The PDK used here is IHP SG13G2 with a modified .lib file: the timing, capacitance and power values were changed, while the .lef, .gds and wire RC files are unchanged. All results below are for the modified .lib, and differ from what the original PDK gives.

## src/rtl/seg_scan_driver_pkg.sv

```systemverilog
// Shared constants for the seven-segment scan driver: blanking values,
// digit count and the active-low hex segment table.
package seg_scan_driver_pkg;
  localparam int NUM_DIGITS = 4;
  localparam int DIGIT_W    = $clog2(NUM_DIGITS);

  localparam logic [6:0] SEG_BLANK = 7'h7F;
  localparam logic [3:0] EN_OFF    = 4'hF;

  // Active-low {g,f,e,d,c,b,a}; entry n (LSB first) is the glyph for hex digit n.
  localparam logic [15:0][6:0] SEG_TABLE = {
    7'h0E, 7'h06, 7'h21, 7'h46,   // F E d C
    7'h03, 7'h08, 7'h10, 7'h00,   // b A 9 8
    7'h78, 7'h02, 7'h12, 7'h19,   // 7 6 5 4
    7'h30, 7'h24, 7'h79, 7'h40    // 3 2 1 0
  };
endpackage

```

## src/rtl/seg_scan_driver_hex_to_seg.sv

```systemverilog
// Nibble to active-low seven-segment pattern, purely combinational.
module hex_to_seg
  import seg_scan_driver_pkg::*;
(
  input  logic [3:0] nib,
  output logic [6:0] seg
);
  assign seg = SEG_TABLE[nib];
endmodule

```

## src/rtl/seg_scan_driver.sv

```systemverilog
// Time-multiplexed 4-digit seven-segment driver. The displayed word is
// snapshotted once per frame so digits never tear mid-scan, and every digit
// slot opens with a short all-off gap to suppress ghosting.
module seg_scan_driver
  import seg_scan_driver_pkg::*;
#(
  parameter int DIV_BITS     = 16,
  parameter int BLANK_CYCLES = 64,
  parameter bit LZ_BLANK     = 1'b0
) (
  input  logic        clk,
  input  logic        reset,
  input  logic [15:0] value,
  output logic [3:0]  en,
  output logic [6:0]  y,
  output logic        frame_done
);
  localparam logic [DIV_BITS-1:0] CNT_MAX   = '1;
  localparam logic [DIV_BITS-1:0] BLANK_CNT = DIV_BITS'(BLANK_CYCLES);
  localparam logic [DIGIT_W-1:0]  LAST_DIG  = DIGIT_W'(NUM_DIGITS - 1);

  logic [DIV_BITS-1:0] cnt;
  logic [DIGIT_W-1:0]  digit;
  logic [15:0]         shadow;
  logic [6:0]          seg_pat;
  logic                slot_end;
  logic                lz_off;
  logic                blank;

  assign slot_end = (cnt == CNT_MAX);

  hex_to_seg u_hex (
    .nib (shadow[{digit, 2'b00} +: 4]),
    .seg (seg_pat)
  );

  // A leading digit is dark when it and everything above it are zero; digit 0 always shows.
  assign lz_off = LZ_BLANK && (digit != '0) && ((shadow >> {digit, 2'b00}) == 16'h0000);
  assign blank  = (cnt < BLANK_CNT) || lz_off;

  // Prescaler, digit index and frame snapshot; the word is captured on the 3 -> 0 wrap edge.
  always_ff @(posedge clk or posedge reset) begin
    if (reset) begin
      cnt    <= '0;
      digit  <= '0;
      shadow <= 16'h0000;
    end else begin
      cnt <= cnt + 1'b1;
      if (slot_end) begin
        digit <= digit + 1'b1;
        if (digit == LAST_DIG) shadow <= value;
      end
    end
  end

  // Registered outputs, one clk behind the scan state so en and y switch together.
  always_ff @(posedge clk or posedge reset) begin
    if (reset) begin
      en         <= EN_OFF;
      y          <= SEG_BLANK;
      frame_done <= 1'b0;
    end else begin
      frame_done <= slot_end && (digit == LAST_DIG);
      if (blank) begin
        en <= EN_OFF;
        y  <= SEG_BLANK;
      end else begin
        en <= ~(4'b0001 << digit);
        y  <= seg_pat;
      end
    end
  end
endmodule

```

## config.mk

```make
export PLATFORM = ihp-sg13g2
export DESIGN_NAME = seg_scan_driver
export DESIGN_NICKNAME = d
export VERILOG_FILES = /design/src/rtl/seg_scan_driver_pkg.sv /design/src/rtl/seg_scan_driver_hex_to_seg.sv /design/src/rtl/seg_scan_driver.sv
export SDC_FILE = /design/constraint.sdc
export NUM_CORES = 1
export LEC_CHECK = 0
export ABC_AREA = 1
export ABC_CLOCK_PERIOD_IN_PS = 2340
export BUFFER_PORTS_ARGS = -buffer_cell sg13g2_buf_2
export CAP_MARGIN = 20
export CORE_MARGIN = 25
export CORE_UTILIZATION = 30
export DETAILED_ROUTE_END_ITERATION = 6
export GPL_ROUTABILITY_DRIVEN = 0
export LIB_FILES = /design/modified/sg13g2_stdcell_typ_1p20V_25C.lib
export PLACE_DENSITY = 0.6
export SLEW_MARGIN = 40
export SYNTH_ARGS = -nofsm -noshare
export SYNTH_HDL_FRONTEND = slang
export SYNTH_SLANG_ARGS = --single-unit
```

## constraint.sdc

```tcl
create_clock -name clk -period 2.34 [get_ports clk]
set_input_delay 0.117 -clock clk [delete_from_list [all_inputs] [get_ports clk]]
set_output_delay 0.117 -clock clk [all_outputs]
set_load 0.01 [all_outputs]
```

## ihp-sg13g2_excerpts/config.mk

```make
# Excerpt of ihp-sg13g2/config.mk
# The design's config.mk overrides what is set with ?=.
export DONT_USE_CELLS += \
sg13g2_lgcp_1 \
sg13g2_sighold \
sg13g2_slgcp_1 \
sg13g2_dfrbp_2
export IO_PLACER_V ?= Metal2
export IO_PLACER_H ?= Metal3
export CORE_MARGIN ?= 17.5
export PLACE_DENSITY ?= 0.65
export MIN_ROUTING_LAYER    ?= Metal2
export MAX_ROUTING_LAYER    ?= Metal5
```

## ihp-sg13g2_excerpts/tech.lef

```lef
# Excerpt of ihp-sg13g2/lef/sg13g2_tech.lef
LAYER Metal2
  TYPE ROUTING ;
  DIRECTION VERTICAL ;
  PITCH 0.48 ;
  WIDTH 0.20 ;
END Metal2
LAYER Metal3
  TYPE ROUTING ;
  DIRECTION HORIZONTAL ;
  PITCH 0.42 ;
  WIDTH 0.20 ;
END Metal3
LAYER Metal4
  TYPE ROUTING ;
  DIRECTION VERTICAL ;
  PITCH 0.48 ;
  WIDTH 0.20 ;
END Metal4
LAYER Metal5
  TYPE ROUTING ;
  DIRECTION HORIZONTAL ;
  PITCH 0.42 ;
  WIDTH 0.20 ;
END Metal5
# Excerpt of ihp-sg13g2/lef/sg13g2_stdcell.lef
SITE CoreSite
  CLASS CORE ;
  SIZE 0.48 BY 3.78 ;
END CoreSite
```

## ihp-sg13g2_excerpts/setRC.tcl

```tcl
# Excerpt of ihp-sg13g2/setRC.tcl
# kohm/um and pF/um, for estimates until the routed wires are extracted.
set_layer_rc -layer Metal2 -resistance 2.53519E-03 -capacitance 1.69121E-04
set_layer_rc -layer Metal3 -resistance 1.54329E-03 -capacitance 1.82832E-04
set_layer_rc -layer Metal4 -resistance 6.31424E-04 -capacitance 1.66454E-04
set_layer_rc -layer Metal5 -resistance 6.84051E-04 -capacitance 8.57431E-05
set_wire_rc -signal -resistance 2.07259E-03 -capacitance 1.73072E-04
set_wire_rc -clock -resistance 2.48603E-03 -capacitance 1.44812E-04
```

## ihp-sg13g2_excerpts/modified/cells.lib

```liberty
/* Modified .lib (not the original IHP SG13G2 values) */
/* An excerpt, not the whole library; the values are the modified ones that the flow read. Cells:
   for some kinds of gate, the type with the most total area after synthesis (run 1). It also covers
   part of the worst setup path after synthesis (run 1). Some of that path's arcs have their delay
   table, with only the index points near the path's slews and loads. Further tables are examples,
   with their first few index points only. Everything else is left out. */
/* /design/modified/sg13g2_stdcell_typ_1p20V_25C.lib (modified) */
library (sg13g2_stdcell_typ_1p20V_25C) {
  delay_model : table_lookup;
  capacitive_load_unit (1,pf);
  leakage_power_unit : "1pW";
  time_unit : "1ns";
  voltage_unit : "1V";
  nom_voltage : 1.2;
  power_lut_template (POWER_7x7ds1) {
    variable_1 : input_transition_time;
    variable_2 : total_output_net_capacitance;
  }
  lu_table_template (TIMING_DELAY_7x7ds1) {
    variable_1 : input_net_transition;
    variable_2 : total_output_net_capacitance;
  }
  power_lut_template (passive_POWER_7x1ds1) {
    variable_1 : input_transition_time;
  }
  cell (sg13g2_a21oi_1) {
    area : 9.072;
    cell_leakage_power : 154.544;
    pin (Y) {
      direction : "output";
      function : "!((A1*A2)+B1)";
      timing () {
        related_pin : "A1";
        timing_sense : negative_unate;
        timing_type : combinational;
        cell_rise (TIMING_DELAY_7x7ds1) {
          index_1 ("0.0186, 0.0966");
          index_2 ("0.001, 0.0234");
          values ( \
            "0.0525394, 0.200147", \
            "0.0813655, 0.236501" \
          );
        }
      }
    }
    pin (A1) {
      direction : "input";
      capacitance : 0.00388796;
      rise_capacitance : 0.00385184;
      fall_capacitance : 0.00392408;
    }
    pin (A2) {
      direction : "input";
      capacitance : 0.00393384;
      rise_capacitance : 0.00399361;
      fall_capacitance : 0.00387408;
    }
    pin (B1) {
      direction : "input";
      capacitance : 0.00371299;
      rise_capacitance : 0.00380395;
      fall_capacitance : 0.00362205;
    }
  }
  cell (sg13g2_and3_1) {
    area : 12.7008;
    cell_leakage_power : 161.328;
    pin (X) {
      direction : "output";
      function : "(A*B*C)";
      timing () {
        related_pin : "A";
        timing_sense : positive_unate;
        timing_type : combinational;
        cell_rise (TIMING_DELAY_7x7ds1) {
          index_1 ("0.0186, 0.0966, 0.174");
          index_2 ("0.001, 0.0234");
          values ( \
            "0.136649, 0.251572", \
            "0.184984, 0.300683", \
            "0.22017, 0.338203" \
          );
        }
      }
    }
    pin (A) {
      direction : "input";
      capacitance : 0.00324572;
      rise_capacitance : 0.00323661;
      fall_capacitance : 0.00325482;
    }
    pin (B) {
      direction : "input";
      capacitance : 0.00321844;
      rise_capacitance : 0.00327236;
      fall_capacitance : 0.00316453;
    }
    pin (C) {
      direction : "input";
      capacitance : 0.00322877;
      rise_capacitance : 0.00329806;
      fall_capacitance : 0.00315949;
    }
  }
  cell (sg13g2_buf_16) {
    area : 45.36;
    cell_leakage_power : 2937.03;
    pin (X) {
      direction : "output";
      function : "A";
      timing () {
        related_pin : "A";
        timing_sense : positive_unate;
        timing_type : combinational;
        cell_fall (TIMING_DELAY_7x7ds1) {
          index_1 ("0.0186, 0.0966");
          index_2 ("0.001, 0.3744");
          values ( \
            "0.0650166, 0.133447", \
            "0.103162, 0.172925" \
          );
        }
      }
    }
    pin (A) {
      direction : "input";
      capacitance : 0.0185844;
      rise_capacitance : 0.018896;
      fall_capacitance : 0.0182728;
    }
  }
  cell (sg13g2_buf_8) {
    area : 23.5872;
    pin (X) {
      direction : "output";
      function : "A";
      timing () {
        related_pin : "A";
        timing_sense : positive_unate;
        timing_type : combinational;
        cell_rise (TIMING_DELAY_7x7ds1) {
          index_1 ("0.0966, 0.174");
          index_2 ("0.001, 0.1872");
          values ( \
            "0.0964889, 0.172726", \
            "0.121824, 0.200084" \
          );
        }
      }
    }
    pin (A) {
      direction : "input";
      capacitance : 0.0093367;
      rise_capacitance : 0.00949265;
      fall_capacitance : 0.00918076;
    }
  }
  cell (sg13g2_dfrbpq_1) {
    area : 48.9888;
    cell_leakage_power : 648.355;
    pin (Q) {
      direction : "output";
      function : "IQ";
      timing () {
        related_pin : "CLK";
        timing_sense : non_unate;
        timing_type : rising_edge;
        cell_rise (TIMING_DELAY_7x7ds1) {
          index_1 ("0.0186, 0.0966, 0.174");
          index_2 ("0.001, 0.0234");
          values ( \
            "0.203206, 0.288023", \
            "0.252048, 0.337613", \
            "0.285418, 0.370825" \
          );
        }
      }
    }
    pin (CLK) {
      direction : "input";
      capacitance : 0.00301895;
      rise_capacitance : 0.00323659;
      fall_capacitance : 0.00276504;
      internal_power () {
        rise_power (passive_POWER_7x1ds1) {
          index_1 ("0.0186, 0.0966");
          values ( \
            "0.00596527, 0.00575667" \
          );
        }
      }
    }
    pin (D) {
      direction : "input";
      capacitance : 0.00154739;
      rise_capacitance : 0.00153639;
      fall_capacitance : 0.00155839;
    }
    pin (RESET_B) {
      direction : "input";
      capacitance : 0.00554446;
      rise_capacitance : 0.00555528;
      fall_capacitance : 0.00553543;
    }
    ff (IQ,IQN) {
      clear : "RESET_B'";
      clocked_on : "CLK";
      next_state : "D";
    }
  }
  cell (sg13g2_inv_1) {
    area : 5.4432;
    cell_leakage_power : 70.5636;
    pin (Y) {
      direction : "output";
      function : "!(A)";
      timing () {
        related_pin : "A";
        timing_sense : negative_unate;
        timing_type : combinational;
        cell_rise (TIMING_DELAY_7x7ds1) {
          index_1 ("0.0186, 0.0966, 0.174");
          index_2 ("0.001, 0.0234, 0.039");
          values ( \
            "0.0394842, 0.163002, 0.246023", \
            "0.0764801, 0.244568, 0.330897", \
            "0.0949619, 0.309178, 0.405575" \
          );
        }
      }
      internal_power () {
        related_pin : "A";
        rise_power (POWER_7x7ds1) {
          index_1 ("0.0186, 0.0966, 0.174");
          index_2 ("0.001, 0.0234");
          values ( \
            "0.000956573, 0.00123009", \
            "0.00095629, 0.00107784", \
            "0.00107188, 0.00104274" \
          );
        }
      }
    }
    pin (A) {
      direction : "input";
      capacitance : 0.00335492;
      rise_capacitance : 0.00341546;
      fall_capacitance : 0.00329438;
    }
  }
  cell (sg13g2_nand2_1) {
    area : 7.2576;
    cell_leakage_power : 179.553;
    pin (Y) {
      direction : "output";
      function : "!(A*B)";
      internal_power () {
        related_pin : "B";
        rise_power (POWER_7x7ds1) {
          index_1 ("0.0186, 0.0966");
          index_2 ("0.001, 0.0234");
          values ( \
            "0.00143861, 0.00154742", \
            "0.00132611, 0.00144703" \
          );
        }
      }
    }
    pin (A) {
      direction : "input";
      capacitance : 0.00282821;
      rise_capacitance : 0.00286909;
      fall_capacitance : 0.00278734;
    }
    pin (B) {
      direction : "input";
      capacitance : 0.00291856;
      rise_capacitance : 0.00303411;
      fall_capacitance : 0.002803;
    }
  }
  cell (sg13g2_nand4_1) {
    area : 10.8864;
    pin (Y) {
      direction : "output";
      function : "!(A*B*C*D)";
      timing () {
        related_pin : "A";
        timing_sense : negative_unate;
        timing_type : combinational;
        cell_fall (TIMING_DELAY_7x7ds1) {
          index_1 ("0.0186, 0.0966, 0.174, 0.3294");
          index_2 ("0.001, 0.0234, 0.039");
          values ( \
            "0.0759991, 0.314159, 0.477091", \
            "0.110767, 0.358436, 0.521978", \
            "0.135265, 0.402651, 0.567222", \
            "0.170326, 0.482556, 0.655315" \
          );
        }
      }
    }
    pin (A) {
      direction : "input";
      capacitance : 0.00281361;
      rise_capacitance : 0.00284442;
      fall_capacitance : 0.00278279;
    }
    pin (B) {
      direction : "input";
      capacitance : 0.00295013;
      rise_capacitance : 0.00304484;
      fall_capacitance : 0.00285542;
    }
    pin (C) {
      direction : "input";
      capacitance : 0.00296849;
      rise_capacitance : 0.00307565;
      fall_capacitance : 0.00286133;
    }
    pin (D) {
      direction : "input";
      capacitance : 0.00293935;
      rise_capacitance : 0.00305884;
      fall_capacitance : 0.00281987;
    }
  }
  cell (sg13g2_nor2_1) {
    area : 7.2576;
    cell_leakage_power : 111.947;
    pin (Y) {
      direction : "output";
      function : "!(A+B)";
    }
    pin (A) {
      direction : "input";
      capacitance : 0.00340556;
      rise_capacitance : 0.00337364;
      fall_capacitance : 0.00343748;
    }
    pin (B) {
      direction : "input";
      capacitance : 0.00326935;
      rise_capacitance : 0.0033519;
      fall_capacitance : 0.00318678;
    }
  }
  cell (sg13g2_nor2b_2) {
    area : 12.7008;
    pin (Y) {
      direction : "output";
      function : "!(A+!B_N)";
      timing () {
        related_pin : "A";
        timing_sense : negative_unate;
        timing_type : combinational;
        cell_rise (TIMING_DELAY_7x7ds1) {
          index_1 ("0.0186, 0.0966, 0.174, 0.3294");
          index_2 ("0.001, 0.0468");
          values ( \
            "0.0430107, 0.233685", \
            "0.0718274, 0.28314", \
            "0.0863845, 0.330151", \
            "0.106612, 0.41113" \
          );
        }
      }
    }
    pin (A) {
      direction : "input";
      capacitance : 0.00635225;
      rise_capacitance : 0.00652734;
      fall_capacitance : 0.00617717;
    }
    pin (B_N) {
      direction : "input";
      capacitance : 0.00300213;
      rise_capacitance : 0.00305202;
      fall_capacitance : 0.00295223;
    }
  }
  cell (sg13g2_o21ai_1) {
    area : 9.072;
    cell_leakage_power : 263.411;
    pin (Y) {
      direction : "output";
      function : "!((A1+A2)*B1)";
      timing () {
        related_pin : "A1";
        timing_sense : negative_unate;
        timing_type : combinational;
        cell_rise (TIMING_DELAY_7x7ds1) {
          index_1 ("0.0186, 0.0966, 0.174");
          index_2 ("0.001, 0.0234");
          values ( \
            "0.0802098, 0.268352", \
            "0.114418, 0.307238", \
            "0.136661, 0.340518" \
          );
        }
      }
    }
    pin (A1) {
      direction : "input";
      capacitance : 0.00404586;
      rise_capacitance : 0.00415702;
      fall_capacitance : 0.0039347;
    }
    pin (A2) {
      direction : "input";
      capacitance : 0.00400872;
      rise_capacitance : 0.00423305;
      fall_capacitance : 0.00378439;
    }
    pin (B1) {
      direction : "input";
      capacitance : 0.00385156;
      rise_capacitance : 0.00395954;
      fall_capacitance : 0.00374357;
    }
  }
  cell (sg13g2_or4_1) {
    area : 14.5152;
    cell_leakage_power : 151.413;
    pin (X) {
      direction : "output";
      function : "(A+B+C+D)";
      timing () {
        related_pin : "A";
        timing_sense : positive_unate;
        timing_type : combinational;
        cell_rise (TIMING_DELAY_7x7ds1) {
          index_1 ("0.0186, 0.0966");
          index_2 ("0.001, 0.0234");
          values ( \
            "0.0938945, 0.190695", \
            "0.153776, 0.250364" \
          );
        }
      }
    }
    pin (A) {
      direction : "input";
      capacitance : 0.00351948;
      rise_capacitance : 0.00353739;
      fall_capacitance : 0.00350156;
    }
    pin (B) {
      direction : "input";
      capacitance : 0.00339612;
      rise_capacitance : 0.00344386;
      fall_capacitance : 0.0033484;
    }
    pin (C) {
      direction : "input";
      capacitance : 0.00335157;
      rise_capacitance : 0.0034209;
      fall_capacitance : 0.00328225;
    }
    pin (D) {
      direction : "input";
      capacitance : 0.00323991;
      rise_capacitance : 0.00338174;
      fall_capacitance : 0.00309809;
    }
  }
  cell (sg13g2_xnor2_1) {
    area : 14.5152;
    cell_leakage_power : 229.825;
    pin (Y) {
      direction : "output";
      function : "!(A^B)";
      timing () {
        related_pin : "A";
        timing_sense : non_unate;
        timing_type : combinational;
        cell_rise (TIMING_DELAY_7x7ds1) {
          index_1 ("0.0186, 0.0966");
          index_2 ("0.001, 0.0234");
          values ( \
            "0.0571159, 0.195736", \
            "0.0860347, 0.229512" \
          );
        }
      }
    }
    pin (A) {
      direction : "input";
      capacitance : 0.00787051;
      rise_capacitance : 0.00791697;
      fall_capacitance : 0.00782404;
    }
    pin (B) {
      direction : "input";
      capacitance : 0.00712363;
      rise_capacitance : 0.00715345;
      fall_capacitance : 0.00709381;
    }
  }
}
```

(results with the modified .lib)
**Word level (Yosys, flattened, before mapping)**

Memories as Yosys holds them, arrays and structs flattened.
Index checks and enable logic that the tools add are counted.

- Register bits after elaboration: 46
- ROM bits: 112
- Word-level logic and storage cells: 21
- Output and inout port bits: 12
- Memories: 1

Memories:

| memory | depth | bits a word | read ports | clocked after memory_dff | wr ports | RTL line | source |
|---|---|---|---|---|---|---|---|
| (name not given) | 16 | 7 | 1 | 0 | 0 | seg_scan_driver_hex_to_seg.sv:8 | `assign seg = SEG_TABLE[nib];` |

- Reduce and logical (&&, ||, !) cells: 2
- Magnitude comparators: 2
- Multiplexer cells: 3
- Eq/ne operators: 2
- Bitwise gates (word level): 1
- Shift-type cells: 2
- $add $sub $neg: 2

Operator list:

| cell | number |
|---|---|
| $add A16 B1 Y16 const B | 1 |
| $eq A16 B16 Y1 const B | 1 |
| $lt A16 B7 Y1 const B | 1 |
| $shiftx A16 B5 Y4 | 1 |
| $mux W7 | 2 |
| $lt A4 B5 Y1 const B | 1 |
| $mux W4 | 1 |
| $not A4 Y4 | 1 |
| $shl A1 B2 Y4 const A | 1 |
| $add A2 B1 Y2 const B | 1 |
| $eq A2 B2 Y1 const B | 1 |
| $reduce_and A2 Y1 | 1 |
| $logic_and A1 B1 Y1 | 1 |

**Logic depth before layout (Yosys ltp)**

Gate-level depths: netlist (run 1).

- Word-level depth: 4
- Depth in mapped cells: 14
- Depth with buffers taken out: 11

**By module**

From an unflattened synthesis (run 1), not the netlist that was laid out.

- Cell total of the unflattened synthesis: 227
- Area total of the unflattened synthesis: 3929.8 um^2

Modules (own cells, without submodules):

| module | cells each | instances | area each (um^2) |
|---|---|---|---|
| seg_scan_driver | 192 | 1 | 3608.7 |
| hex_to_seg | 35 | 1 | 321.1 |

**Worst setup path before layout (run 1)**

OpenSTA, ideal clock, no wires.

- Path kind: reg2reg
- Start point: register cnt[0]
- End point: register shadow[6]
- Stages on the path, launching flop included: 15
- Path slack: -0.197 ns
- Setup time: 0.161 ns
- Buffers on the path: 3
- Data arrival time: 2.376 ns
- Cell sequence: dfrbpq_1 nand2_2 nor2b_2 nand4_1 nor2b_2 nand4_1 nor2b_2 nand4_1 nor2b_2 buf_8 nand3_1 buf_4 buf_16 nand2_2 nand2_1

- Cells in the longest elaborated chain, start to end: 2

Ends and longest elaborated chain:

| item | RTL line | source |
|---|---|---|
| start: declaration | seg_scan_driver.sv:22 | `logic [DIV_BITS-1:0] cnt;` |
| start signal: assignment | seg_scan_driver.sv:48 | `cnt <= cnt + 1'b1;` |
| $eq A16 B16 Y1 | seg_scan_driver.sv:30 | `assign slot_end = (cnt == CNT_MAX);` |
| $reduce_and A2 Y1 (no line) | - |  |
| end signal: assignment | seg_scan_driver.sv:51 | `if (digit == LAST_DIG) shadow <= value;` |
| end: declaration | seg_scan_driver.sv:24 | `logic [15:0] shadow;` |

No other way between the ends.
A chain may end at the register's enable or synchronous reset.

**Worst setup path in the final report (run 1)**

- Start point: register digit[0]
- End point: register y[1]

- Cells in the longest elaborated chain, start to end: 4

Ends and longest elaborated chain:

| item | RTL line | source |
|---|---|---|
| start: declaration | seg_scan_driver.sv:23 | `logic [DIGIT_W-1:0] digit;` |
| start signal: assignment | seg_scan_driver.sv:50 | `digit <= digit + 1'b1;` |
| $shiftx A16 B5 Y4 | seg_scan_driver.sv:33 | `.nib (shadow[{digit, 2'b00} +: 4]),` |
| $mem_v2 Z16 W7 | - |  |
| $mux W7 (not written as such) | seg_scan_driver_hex_to_seg.sv:8 |  |
| $mux W7 | seg_scan_driver.sv:64 | `if (blank) begin` |
| end signal: assignment | seg_scan_driver.sv:69 | `y <= seg_pat;` |
| end: declaration | seg_scan_driver.sv:15 | `output logic [6:0] y,` |

No other way between the ends. The select of a mux whose other input is x is not followed.

**Cells and area after synthesis (run 1), for the excerpt's cell types**

Instances and area:

| cell | number | area of all instances (um^2) |
|---|---|---|
| dfrbpq_1 | 46 | 2253.5 |
| nand2_1 | 42 | 304.8 |
| nand4_1 | 19 | 206.8 |
| inv_1 | 28 | 152.4 |
| xnor2_1 | 8 | 116.1 |
| nor2_1 | 14 | 101.6 |
| a21oi_1 | 8 | 72.6 |
| nor2b_2 | 4 | 50.8 |
| buf_16 | 1 | 45.4 |
| and3_1 | 2 | 25.4 |
| buf_8 | 1 | 23.6 |
| or4_1 | 1 | 14.5 |
| o21ai_1 | 1 | 9.1 |
| types not in the excerpt (12) | 45 | 486.1 |
| all cells | 220 | 3862.7 |

**Worst setup path after synthesis (run 1), arc by arc**

OpenSTA, ideal clock, no wires.

- Path kind: reg2reg
- Launch clock arrival: 0.0000 ns

Arc by arc:

| cell | pins | transitions | slew at the input (ns) | fanout | load capacitance (pF) | arc delay (ns) |
|---|---|---|---|---|---|---|
| dfrbpq_1 | CLK to Q | rise to rise | 0.0000 | 3 | 0.0166 | 0.2503 |
| nand2_2 | B to Y | rise to fall | 0.0999 | 2 | 0.0133 | 0.1175 |
| nor2b_2 | A to Y | fall to rise | 0.0823 | 3 | 0.0126 | 0.1190 |
| nand4_1 | A to Y | rise to fall | 0.1109 | 3 | 0.0158 | 0.2811 |
| nor2b_2 | A to Y | fall to rise | 0.2805 | 3 | 0.0130 | 0.1751 |
| nand4_1 | A to Y | rise to fall | 0.1534 | 3 | 0.0158 | 0.3016 |
| nor2b_2 | A to Y | fall to rise | 0.2878 | 4 | 0.0169 | 0.2010 |
| nand4_1 | A to Y | rise to fall | 0.1762 | 2 | 0.0133 | 0.2826 |
| nor2b_2 | A to Y | fall to rise | 0.2596 | 1 | 0.0095 | 0.1489 |
| buf_8 | A to X | rise to rise | 0.1299 | 10 | 0.0285 | 0.1188 |
| nand3_1 | A to Y | rise to fall | 0.0337 | 1 | 0.0039 | 0.0885 |
| buf_4 | A to X | fall to fall | 0.0800 | 8 | 0.0378 | 0.1212 |
| buf_16 | A to X | fall to fall | 0.0460 | 10 | 0.0518 | 0.0878 |
| nand2_2 | A to Y | fall to rise | 0.0273 | 1 | 0.0029 | 0.0337 |
| nand2_1 | A to Y | rise to fall | 0.0339 | 1 | 0.0016 | 0.0493 |

- Data arrival time: 2.3764 ns
- Required time: 2.1791 ns
- Path slack: -0.1973 ns

(results with the modified .lib)
==> impl_results.md, run 1 <==
* DRC at 0
* Fin crit period at 2160 ps
* Worst-Margin Slew at around 410 ps
* Iteration-0 DRC Markers at 84
* Via count at 1,629
* Die area at 26,700 µm²
* Final Hold Fails at 0
* Final global-route overflow total at 0
* Req. time, crit path at approximately 2400 ps
* Status: finished clean
* Vias in the first global route at 1,686
* Rows at 29
* Synthesized area at 3860 µm²
* Yosys Warn Count at 1
* CTS tree: built
* # hold bufs at CTS at 0
* Netlist cell types at 25
* Global-route wire length before repair at 9940 µm
* Wire per inst at 20.9 µm
* Crit end category: flip-flop
* Register area share after synthesis at 58.3%
* Die Ht at 163 µm
* Ports at 30
* Skew-Pair Late Insertion Delay at 240 ps
* Fraction of layout cells with a size suffix above 1 at 20.5%
* CP endpoint: y[1]
* Cells after synthesis at 220
* CTS H-Tree Depth at 3
* Final net count at 311
* FF-to-FF setup slack at 180 ps
* Final Cycle Share at 92.5%
* Worst-path clk slew at 50 ps
* CTS root buf: buf_4
* PortBufs at 29
* Maximum vdd drop at 0.00230 V
* Static Leakage at 606 nW
* Crit path DAT at 2220 ps
* Final setup violation count at 0
* Layout fillers at 800
* Pwr per Cell Area at 186 nW/µm²
* Max-fanout violation count at 0
* Antenna violation net count after detailed routing at 0
* Via density at 5.48
* Diode count at 0
* Cts bufs inserted at 9
* Tap cells at 0
* Min-delay worst type: input pin to flip-flop
* Commonest non-fill, non-tap cells in the layout: dfrbpq_1 (44), nand2_1 (42), buf_1 (39), buf_2 (34), inv_1 (29)
* Max_slew headroom at 83.5%
* Crit Path Category: flip-flop to flip-flop
* Final WL at 6220 µm
* CTS max path bufs at 2
* Metal2 wire length at 3170 µm
* Initial antenna violation count at 0
* CP Max Fanout at 6
* Reg-to-reg startpoint: digit[0]
* Cells on worst reg2reg path at 10
* First drt pass iteration count at 4
* Core area at around 12,000 µm²
* Synth Register Bits at 46
* Metal4 Wirelength at 54 µm
* Final Max Slew Viols at 0
* Avg Inst Size Synth at 17.6 µm²
* Max-cap violations at 0
* Total Power at 836 µW
* End-of-flow core utilization at 36.3%
* Reg-to-reg endpoint: y[1]
* Worst Skew at 6.04 ps
* F_max at 0.462 GHz
* Post-Syn Nets at 238
* Initial Util at 31.2%
* Critical path origin: digit[0]
* Commonest non-fill, non-tap cell in the layout: dfrbpq_1
* Post-DP HPWL at 4850 µm
* Die width at 163 µm
* All-layer global routing usage at 3.36%
* Setup crit start kind: flip-flop
* DR WL Metal3 at roughly 3000 µm
* # clock sinks at 46
* Area Overhead vs Synth at 16.1%
* Largest net degree at the start of global routing at 9
==> cell type report <==
cell class | instances | area (µm²) | area share (%)
flip-flops and latches | 46 | 2260 | 50.3
clock inverters | 2 | 10.9 | 0.243
clock buffers | 13 | 160 | 3.56
repair buffers | 70 | 577 | 12.9
inverters | 28 | 154 | 3.44
multi-input cells | 138 | 1330 | 29.6
==> per-stage QoR <==
step | std cells | hold slack, ps | setup TNS [ps] | instance area, µm² | worst slack (ps)
6_report | 297 | 89.7 | 0 | 4490 | 177
4_1_cts | 286 | 74.8 | 0 | 4390 | 17.3
3_5_place_dp | 270 | 346 | 0 | 4210 | 0.877
3_3_place_gp | 270 | 345 | 0 | 4210 | 51.2
2_1_floorplan | 220 | 268 | -2320 | 3870 | -164
5_1_grt | 297 | 67.8 | -23.3 | 4490 | -23.3
==> critical path, cell delays in order (launching register included) <==
cell	delay (ps)
dfrbpq_1	290
inv_1	120
nor2_1	370
nand2_1	160
nand3_1	180
inv_1	140
nor2_1	210
inv_1	140
a21oi_1	100
inv_1	140
nor3_1	130
==> flip-flops by register name, indices dropped and copies added (netlist names) <==
signal / count
cnt: 16
shadow: 16
y: 7
en: 4
digit: 2
frame_done: 1
==> layer usage <==
layer | global-route usage (%) | share of wire (%) | vias up
Metal1 | - | - | 908
Metal2 | 7.70 | 51 | 706
Metal3 | 5.90 | 48 | 15
Metal4 | 0 | 0.87 | 0
Metal5 | 0 | 0 | -
==> cells by family (layout without fill, tap and decap cells) <==
kind of cell / Yosys count / after routing / share of synthesized area [%]
buffers and inverters: 36 / 113 / 7.33
AND/OR/NAND/NOR: 109 / 109 / 25.1
AO/OA/AOI/OAI: 16 / 16 / 4.32
flip-flops: 46 / 46 / 58.3
XOR/XNOR: 13 / 13 / 4.89
==> Yosys cell counts, drive strengths merged <==
library cell | number | area share [%]
xor2 | 5 | 1.9
a221oi | 2 | 0.75
nand2 | 52 | 11
nor3 | 3 | 0.70
buf | 8 | 3.4
nand4 | 19 | 5.4
or4 | 1 | 0.38
o21ai | 1 | 0.23
a22oi | 4 | 1.1
and3 | 2 | 0.66
nor2b | 11 | 3.0
nor2 | 14 | 2.6
a21o | 1 | 0.33
inv | 28 | 3.9
dfrbpq | 46 | 58
nand3 | 5 | 1.2
nor4 | 2 | 0.56
a21oi | 8 | 1.9
xnor2 | 8 | 3.0
==> worst min-delay path by stage <==
| stage | start | endpoint | slack, ps | depth (start not counted) |
|---|---|---|---|---|
| after detailed placement | value[6] | shadow[6] | 350 | 3 |
| after global routing | value[6] | shadow[6] | 70 | 3 |
| after floorplan | value[10] | shadow[10] | 270 | 2 |
| after global placement | value[13] | shadow[13] | 350 | 3 |
| final | value[3] | shadow[3] | 90 | 3 |
| after CTS | value[6] | shadow[6] | 70 | 3 |
==> power breakdown <==
group / total (mW) / switching [mW] / internal [mW]
Clock: 0.270 / 0.178 / 0.0915
Sequential: 0.547 / 0 / 0.547
Combinational: 0.0185 / 0.0131 / 0.00537
==> timing repair <==
action	in CTS	in global routing
setup buffers	1	11
gates resized for setup	0	6
pin swaps	0	7
endpoints found under the setup margin	2	22
(Power assumes the default switching activity.)
==> run 2, diff against run 1 <==
--- a/config.mk
+++ b/config.mk
@@ -6,7 +6,7 @@
 export NUM_CORES = 1
 export LEC_CHECK = 0
 export ABC_AREA = 1
-export ABC_CLOCK_PERIOD_IN_PS = 2340
+export ABC_CLOCK_PERIOD_IN_PS = 2520
 export BUFFER_PORTS_ARGS = -buffer_cell sg13g2_buf_2
 export CAP_MARGIN = 20
 export CORE_MARGIN = 25
@@ -14,7 +14,7 @@
 export DETAILED_ROUTE_END_ITERATION = 6
 export GPL_ROUTABILITY_DRIVEN = 0
 export LIB_FILES = /design/modified/sg13g2_stdcell_typ_1p20V_25C.lib
-export PLACE_DENSITY = 0.6
+export PLACE_DENSITY = 0.59
 export SLEW_MARGIN = 40
 export SYNTH_ARGS = -nofsm -noshare
 export SYNTH_HDL_FRONTEND = slang
==> constraint.sdc (replaced) <==
create_clock -name clk -period 2.52 [get_ports clk]
set_input_delay 0.126 -clock clk [delete_from_list [all_inputs] [get_ports clk]]
set_output_delay 0.126 -clock clk [all_outputs]
set_load 0.01 [all_outputs]
(results with the modified .lib)
==> impl_results.md, run 2 (same netlist as run 1, synthesis figures left out) <==
* Psw at 181 µW (-5.5%)
* Worst Skew at 7.49 ps (+1.45 ps)
* CP bufs+invs at 2 (-2)
* DR WL Metal3 at 3090 µm (+3.1%)
* Initial Util at 31.2% (unchanged)
* Slowest-stage cell, CP: dfrbpq_1
* Diode count at 0 (unchanged)
* Final WL at 6170 µm (-0.85%)
* Ports at 30 (unchanged)
* Via count at 1,588 (-2.5%)
* Cts bufs inserted at 9 (unchanged)
* Final global-route overflow total at 0 (unchanged)
* Metal4 Wirelength at 34 µm (-37%)
* # clock sinks at 46 (unchanged)
* Tap cells at 0 (unchanged)
* Die Ht at 163 µm (unchanged)
* Pre-CTS WS at 65.9 ps (+65.0 ps)
* Area Overhead vs Synth at 13.3%
* Largest net degree at the start of global routing at 9 (unchanged)
* Total placed instance area at 4170 µm² (-1.1%)
* Cell area after layout at 4380 µm² (-2.4%)
* Commonest non-fill, non-tap cells in the layout: dfrbpq_1 (45), nand2_1 (42), buf_2 (32), inv_1 (29), buf_1 (29)
* Req. time, crit path at 2620 ps (+220 ps)
* Clock power frac at 32.8% (+0.5 points)
* Min-delay worst type: input pin to flip-flop
* Crit path DAT at 2390 ps (+170 ps)
* Rows at 29 (unchanged)
* DRC at 0 (unchanged)
* Switching fraction of total power at 23.1% (+0.26 points)
* Max-cap violations at 0 (unchanged)
* Final setup violation count at 0 (unchanged)
* Max_slew headroom at 87.2% (+3.7 points)
* Crit path cell chain: nand2_2 -> nor2b_2 -> nand4_1 -> buf_1 -> nor2b_2 -> nand4_1 -> nor2b_2 -> nand4_1 -> nor2b_2 -> nand3_1 -> buf_1 -> nand2_1 -> nand2_1
* Top Registers: cnt x16, shadow x16, y x7
* CTS H-Tree Depth at 3 (unchanged)
* Area taken by multi-input logic gates at 1330 µm² (unchanged)
* CTS max path bufs at 2 (unchanged)
* Top delay family on crit path: simple AND/OR/NAND/NOR gates
* Max-fanout violation count at 0 (unchanged)
* Via density at 5.59 (+1.9%)
* Total Power at 781 µW (-6.5%)
* Final Max Slew Viols at 0 (unchanged)
* Die width at 163 µm (unchanged)
* Crit Path Category: flip-flop to flip-flop
* Fin crit period at 2290 ps (+125 ps)
* Fin Setup TNS at 0 ps (unchanged)
* F_max at 0.437 GHz (-5.5%)
* Metal2 wire length at 3050 µm (-3.9%)
* Fraction of layout cells with a size suffix above 1 at 20.1% (-0.47 points)
* Global-route wire length before repair at 9840 µm (-1.0%)
* CP Max Fanout at 6 (unchanged)
* Antenna violation net count after detailed routing at 0 (unchanged)
* Int Pwr at 600 µW (-6.8%)
* Pwr per Cell Area at 178 nW/µm² (-4.2%)
* Layout fillers at 831 (+3.9%)
* Seq. cell area at 2260 µm² (about the same)
* Cell mode on critical path: nor2b_2
* Crit end category: flip-flop
* Wire per inst at 21.7 µm (+3.7%)
* PortBufs at 29 (unchanged)
* Status: finished clean
* Post-route insts no fill at 284 (-4.4%)
* Maximum vdd drop at 0.00224 V (-2.5%)
* Placed Instances at 264 (-2.2%)
* Initial antenna violation count at 0 (unchanged)
* Delay of the slowest critical-path stage at 280 ps (-90 ps)
* Comb power frac at 2.2% (about the same)
* Worst-path clk slew at 50 ps (about the same)
* Post-DP HPWL at 4740 µm (-2.3%)
* CTS root buf: buf_4
* Final Hold Fails at 0 (unchanged)
* Worst-Margin Slew at 321 ps (-92.9 ps)
* Iteration-0 DRC Markers at 71 (-15%)
* CTS tree: built
* All-layer global routing usage at 3.37% (+0.011 points)
* # hold bufs at CTS at 0 (unchanged)
* Final WS setup at 231 ps (+54.9 ps)
* Core area at 12,400 µm² (unchanged)
* Skew-Pair Late Insertion Delay at 250 ps (about the same)
* Vias in the first global route at 1,675 (-0.65%)
* Final net count at 297 (-4.5%)
* Final Cycle Share at 90.8% (-1.6 points)
* First drt pass iteration count at 4 (unchanged)
* Commonest non-fill, non-tap cell in the layout: dfrbpq_1
* Setup crit start kind: flip-flop
* Sequential Power Share at 65.0% (-0.5 points)
* Die area at 26,700 µm² (unchanged)
* Static Leakage at 605 nW (-0.17%)
==> run 2: power by group through the flow <==
| stage | clock network, mW | registers, mW | logic, mW |
|---|---|---|---|
| after CTS | 0.270 | 0.508 | 0.0175 |
| after detailed placement | 0 | 0.515 | 0.0173 |
| after global placement | 0 | 0.515 | 0.0172 |
| final | 0.256 | 0.508 | 0.0169 |
| after global routing | 0.302 | 0.507 | 0.0192 |
| after floorplan | 0 | 0.517 | 0.00738 |
==> run 2: layout make-up <==
cell class                      instances  area share, %
Clock inverter                          2          0.249
Clock buffer                           14           3.81
Multi-Input combinational cell        138           30.3
Sequential cell                        46           51.5
Timing Repair Buffer                   56           10.6
Inverter                               28           3.52
==> run 2: worst paths after layout <==
kind | cells past startpoint | slack, ps | from | to
setup / recovery | 13 | 230 | cnt[1] | shadow[11]
hold / removal | 3 | 90 | value[4] | shadow[4]
setup reg to reg | 13 | 230 | cnt[1] | shadow[11]
hold reg to reg | 1 | 360 | cnt[0] | cnt[1]
max in group asynchronous | 5 | 1480 | reset | shadow[3]
min in group asynchronous | 2 | 410 | reset | en[1]
==> run 2: metrics by stage <==
stage               hold slack [ps]  util (%)
floorplan                       277         -
global placement                352      33.7
detailed placement              352      33.7
CTS                            81.5      35.1
global route                   76.7      35.4
finish                         94.0      35.4
==> run 2: per-layer routing <==
| layer | GRT usage [%] | vias up | share of wire (%) |
|---|---|---|---|
| Metal1 | - | 878 | - |
| Metal2 | 7.54 | 696 | 49 |
| Metal3 | 6.06 | 14 | 50 |
| Metal4 | 0 | 0 | 0.55 |
| Metal5 | 0 | - | 0 |
==> run 2: tightest hold or removal path, stage by stage <==
cell	delay, ps
buf_2	60
nand4_1	50
nand2_1	60
==> run 2: repair_timing <==
action / in CTS / in global routing
resized for setup: 0 / 3
endpoints found under the setup margin: 0 / 21
setup buffers: 0 / 4
hold endpoints to repair: 0 / 0
==> run 3, diff against run 2 <==
--- a/config.mk
+++ b/config.mk
@@ -6,7 +6,7 @@
 export NUM_CORES = 1
 export LEC_CHECK = 0
 export ABC_AREA = 1
-export ABC_CLOCK_PERIOD_IN_PS = 2520
+export ABC_CLOCK_PERIOD_IN_PS = 2800
 export BUFFER_PORTS_ARGS = -buffer_cell sg13g2_buf_2
 export CAP_MARGIN = 20
 export CORE_MARGIN = 25
@@ -14,6 +14,7 @@
 export DETAILED_ROUTE_END_ITERATION = 6
 export GPL_ROUTABILITY_DRIVEN = 0
 export LIB_FILES = /design/modified/sg13g2_stdcell_typ_1p20V_25C.lib
+export MAX_ROUTING_LAYER = Metal4
 export PLACE_DENSITY = 0.59
 export SLEW_MARGIN = 40
 export SYNTH_ARGS = -nofsm -noshare
==> constraint.sdc (replaced) <==
create_clock -name clk -period 2.8 [get_ports clk]
set_input_delay 0.14 -clock clk [delete_from_list [all_inputs] [get_ports clk]]
set_output_delay 0.14 -clock clk [all_outputs]
set_load 0.01 [all_outputs]
(results with the modified .lib)
==> impl_results.md, run 3 (same netlist as run 1, synthesis figures left out) <==
* Setup crit start kind: flip-flop
* Final Hold Fails at 0 (unchanged)
* Antenna violation net count after detailed routing at 0 (unchanged)
* Fin Setup TNS at 0 ps (unchanged)
* Initial Util at 31.2% (unchanged)
* Seq. cell area at 2250 µm² (about the same)
* Metal2 wire length at 2990 µm (-2.0%)
* Fin crit period at 2550 ps (+263 ps)
* Switching fraction of total power at 22.8% (-0.29 points)
* Core area at 12,400 µm² (unchanged)
* Top Registers: cnt x16, shadow x16, y x7
* Maximum vdd drop at 0.00130 V (-42%)
* Commonest non-fill, non-tap cell in the layout: dfrbpq_1
* Cts repair resizes at 0 (unchanged)
* Cells on worst reg2reg path at 12 (-1)
* Worst-path clk slew at 50 ps (about the same)
* Max-fanout violation count at 0 (unchanged)
* Die Ht at 163 µm (unchanged)
* Comb power frac at 2.2% (about the same)
* Max-cap violations at 0 (unchanged)
* Die width at 163 µm (unchanged)
* DR WL Metal3 at 3040 µm (-1.4%)
* # clock sinks at 46 (unchanged)
* Fraction of layout cells with a size suffix above 1 at 19.2% (-0.88 points)
* CP endpoint: shadow[4]
* Max_slew headroom at 82.4% (-4.8 points)
* First drt pass iteration count at 4 (unchanged)
* FF-to-FF setup slack at 250 ps (+20 ps)
* Largest net degree at the start of global routing at 9 (unchanged)
* Sequential Power Share at 66.6% (+1.6 points)
* Final WS setup at 248 ps (+16.6 ps)
* Metal4 Wirelength at 28 µm (-18%)
* Worst-Margin Slew at 441 ps (+120 ps)
* Int Pwr at 529 µW (-12%)
* Delay of the slowest critical-path stage at 290 ps (about the same)
* Hold depth at 3 (unchanged)
* Final global-route overflow total at 0 (unchanged)
* PortBufs at 29 (unchanged)
* All-layer global routing usage at 4.54% (+1.2 points)
* HP Start: value[8]
* Crit path cell chain: nand2_2 -> nor2b_2 -> nand4_1 -> nor2b_2 -> nand4_1 -> nor2b_2 -> nand4_1 -> nor2b_2 -> buf_1 -> buf_1 -> nand4_1 -> nand2_1
* Reg-to-reg startpoint: cnt[0]
* Cts bufs inserted at 9 (unchanged)
* Final setup violation count at 0 (unchanged)
* Psw at 157 µW (-13%)
* Area Overhead vs Synth at 10.7%
* Pwr per Cell Area at 160 nW/µm² (-10%)
* CTS root buf: buf_4
* Critical path origin: cnt[0]
* Status: finished clean
* Ports at 30 (unchanged)
* Pre-CTS WS at 288 ps (+222 ps)
* Wire per inst at 22.4 µm (+2.9%)
* Iteration-0 DRC Markers at 74 (+4.2%)
* Rows at 29 (unchanged)
* Via density at 5.68 (+1.6%)
* Static Leakage at 617 nW (+2.0%)
* Tap cells at 0 (unchanged)
* Final net count at 289 (-2.7%)
* Crit path DAT at 2630 ps (+240 ps)
* Vias in the first global route at 1,720 (+2.7%)
* Via count at 1,539 (-3.1%)
* Req. time, crit path at 2880 ps (+260 ps)
* Slowest-stage cell, CP: dfrbpq_1
* Commonest non-fill, non-tap cells in the layout: dfrbpq_1 (46), nand2_1 (42), inv_1 (30), buf_2 (29)
* Final Max Slew Viols at 0 (unchanged)
* Die area at 26,700 µm² (unchanged)
* CTS H-Tree Depth at 3 (unchanged)
* Global-route wire length before repair at 9840 µm (about the same)
* Layout fillers at 796 (-4.2%)
* Initial antenna violation count at 0 (unchanged)
* Diode count at 0 (unchanged)
* Final WL at 6060 µm (-1.8%)
* Final Cycle Share at 91.1% (+0.33 points)
* DRC at 0 (unchanged)
* Area taken by multi-input logic gates at 1330 µm² (unchanged)
* Skew-Pair Late Insertion Delay at 240 ps (about the same)
* Clock power frac at 31.2% (-1.6 points)
* RSZ-0062 raised after global routing: no
* Crit end category: flip-flop
* Min-delay worst type: input pin to flip-flop
* # Post-CTS Setup Buffers at 0 (unchanged)
* Worst Skew at 3.84 ps (-3.65 ps)
* CTS tree: built
* F_max at 0.392 GHz (-10%)
* Reg-to-reg endpoint: shadow[4]
* CTS max path bufs at 2 (unchanged)
* # hold bufs at CTS at 0 (unchanged)
* Crit Path Category: flip-flop to flip-flop
* CP Max Fanout at 8 (+2)
* Post-DP HPWL at 4750 µm (+0.18%)
[run 3: cell type report]
cell class | instances | share of cell area, %
Sequential cell | 46 | 52.7
Timing Repair Buffer | 48 | 9.38
Clock inverter | 2 | 0.255
Clock buffer | 9 | 3.06
Multi-Input combinational cell | 138 | 31.0
Inverter | 28 | 3.57
[run 3: per-stage QoR]
step,hold slack [ps],power (mW),instance area (µm²),utilization (%),std cells
2_1_floorplan,291,0.471,3860,-,220
4_1_cts,102,0.695,4270,34.6,271
3_5_place_dp,358,0.479,4130,33.4,260
5_1_grt,105,0.720,4270,34.6,271
6_report,115,0.686,4270,34.6,271
3_3_place_gp,365,0.478,4130,33.4,260
[run 3: critical path: cells and delay by family, from the launching register on]
kind,cells,cell delay [ps]
flip-flops,1,290
AND/OR/NAND/NOR,10,1730
buffers and inverters,2,370
[run 3: metal layers]
| layer | part of all wire (%) | vias to the layer above | GRT usage (%) |
|---|---|---|---|
| Metal1 | - | 857 | - |
| Metal2 | 49 | 673 | 7.20 |
| Metal3 | 50 | 9 | 5.99 |
| Metal4 | 0.46 | 0 | 0 |
| Metal5 | 0 | - | - |
[run 3: worst min-delay path by stage]
stage                     slack [ps]         end
after floorplan                  290  shadow[10]
after global placement           360      cnt[2]
after detailed placement         360      cnt[2]
after CTS                        100   shadow[8]
after global routing             110   shadow[9]
final                            120   shadow[8]
[run 3: power by group through the flow]
stage / Clock (mW) / Sequential [mW] / Combinational (mW)
after floorplan: 0 / 0.465 / 0.00665
after global placement: 0 / 0.463 / 0.0152
after detailed placement: 0 / 0.463 / 0.0156
after CTS: 0.222 / 0.457 / 0.0156
after global routing: 0.247 / 0.456 / 0.0173
final: 0.214 / 0.457 / 0.0151
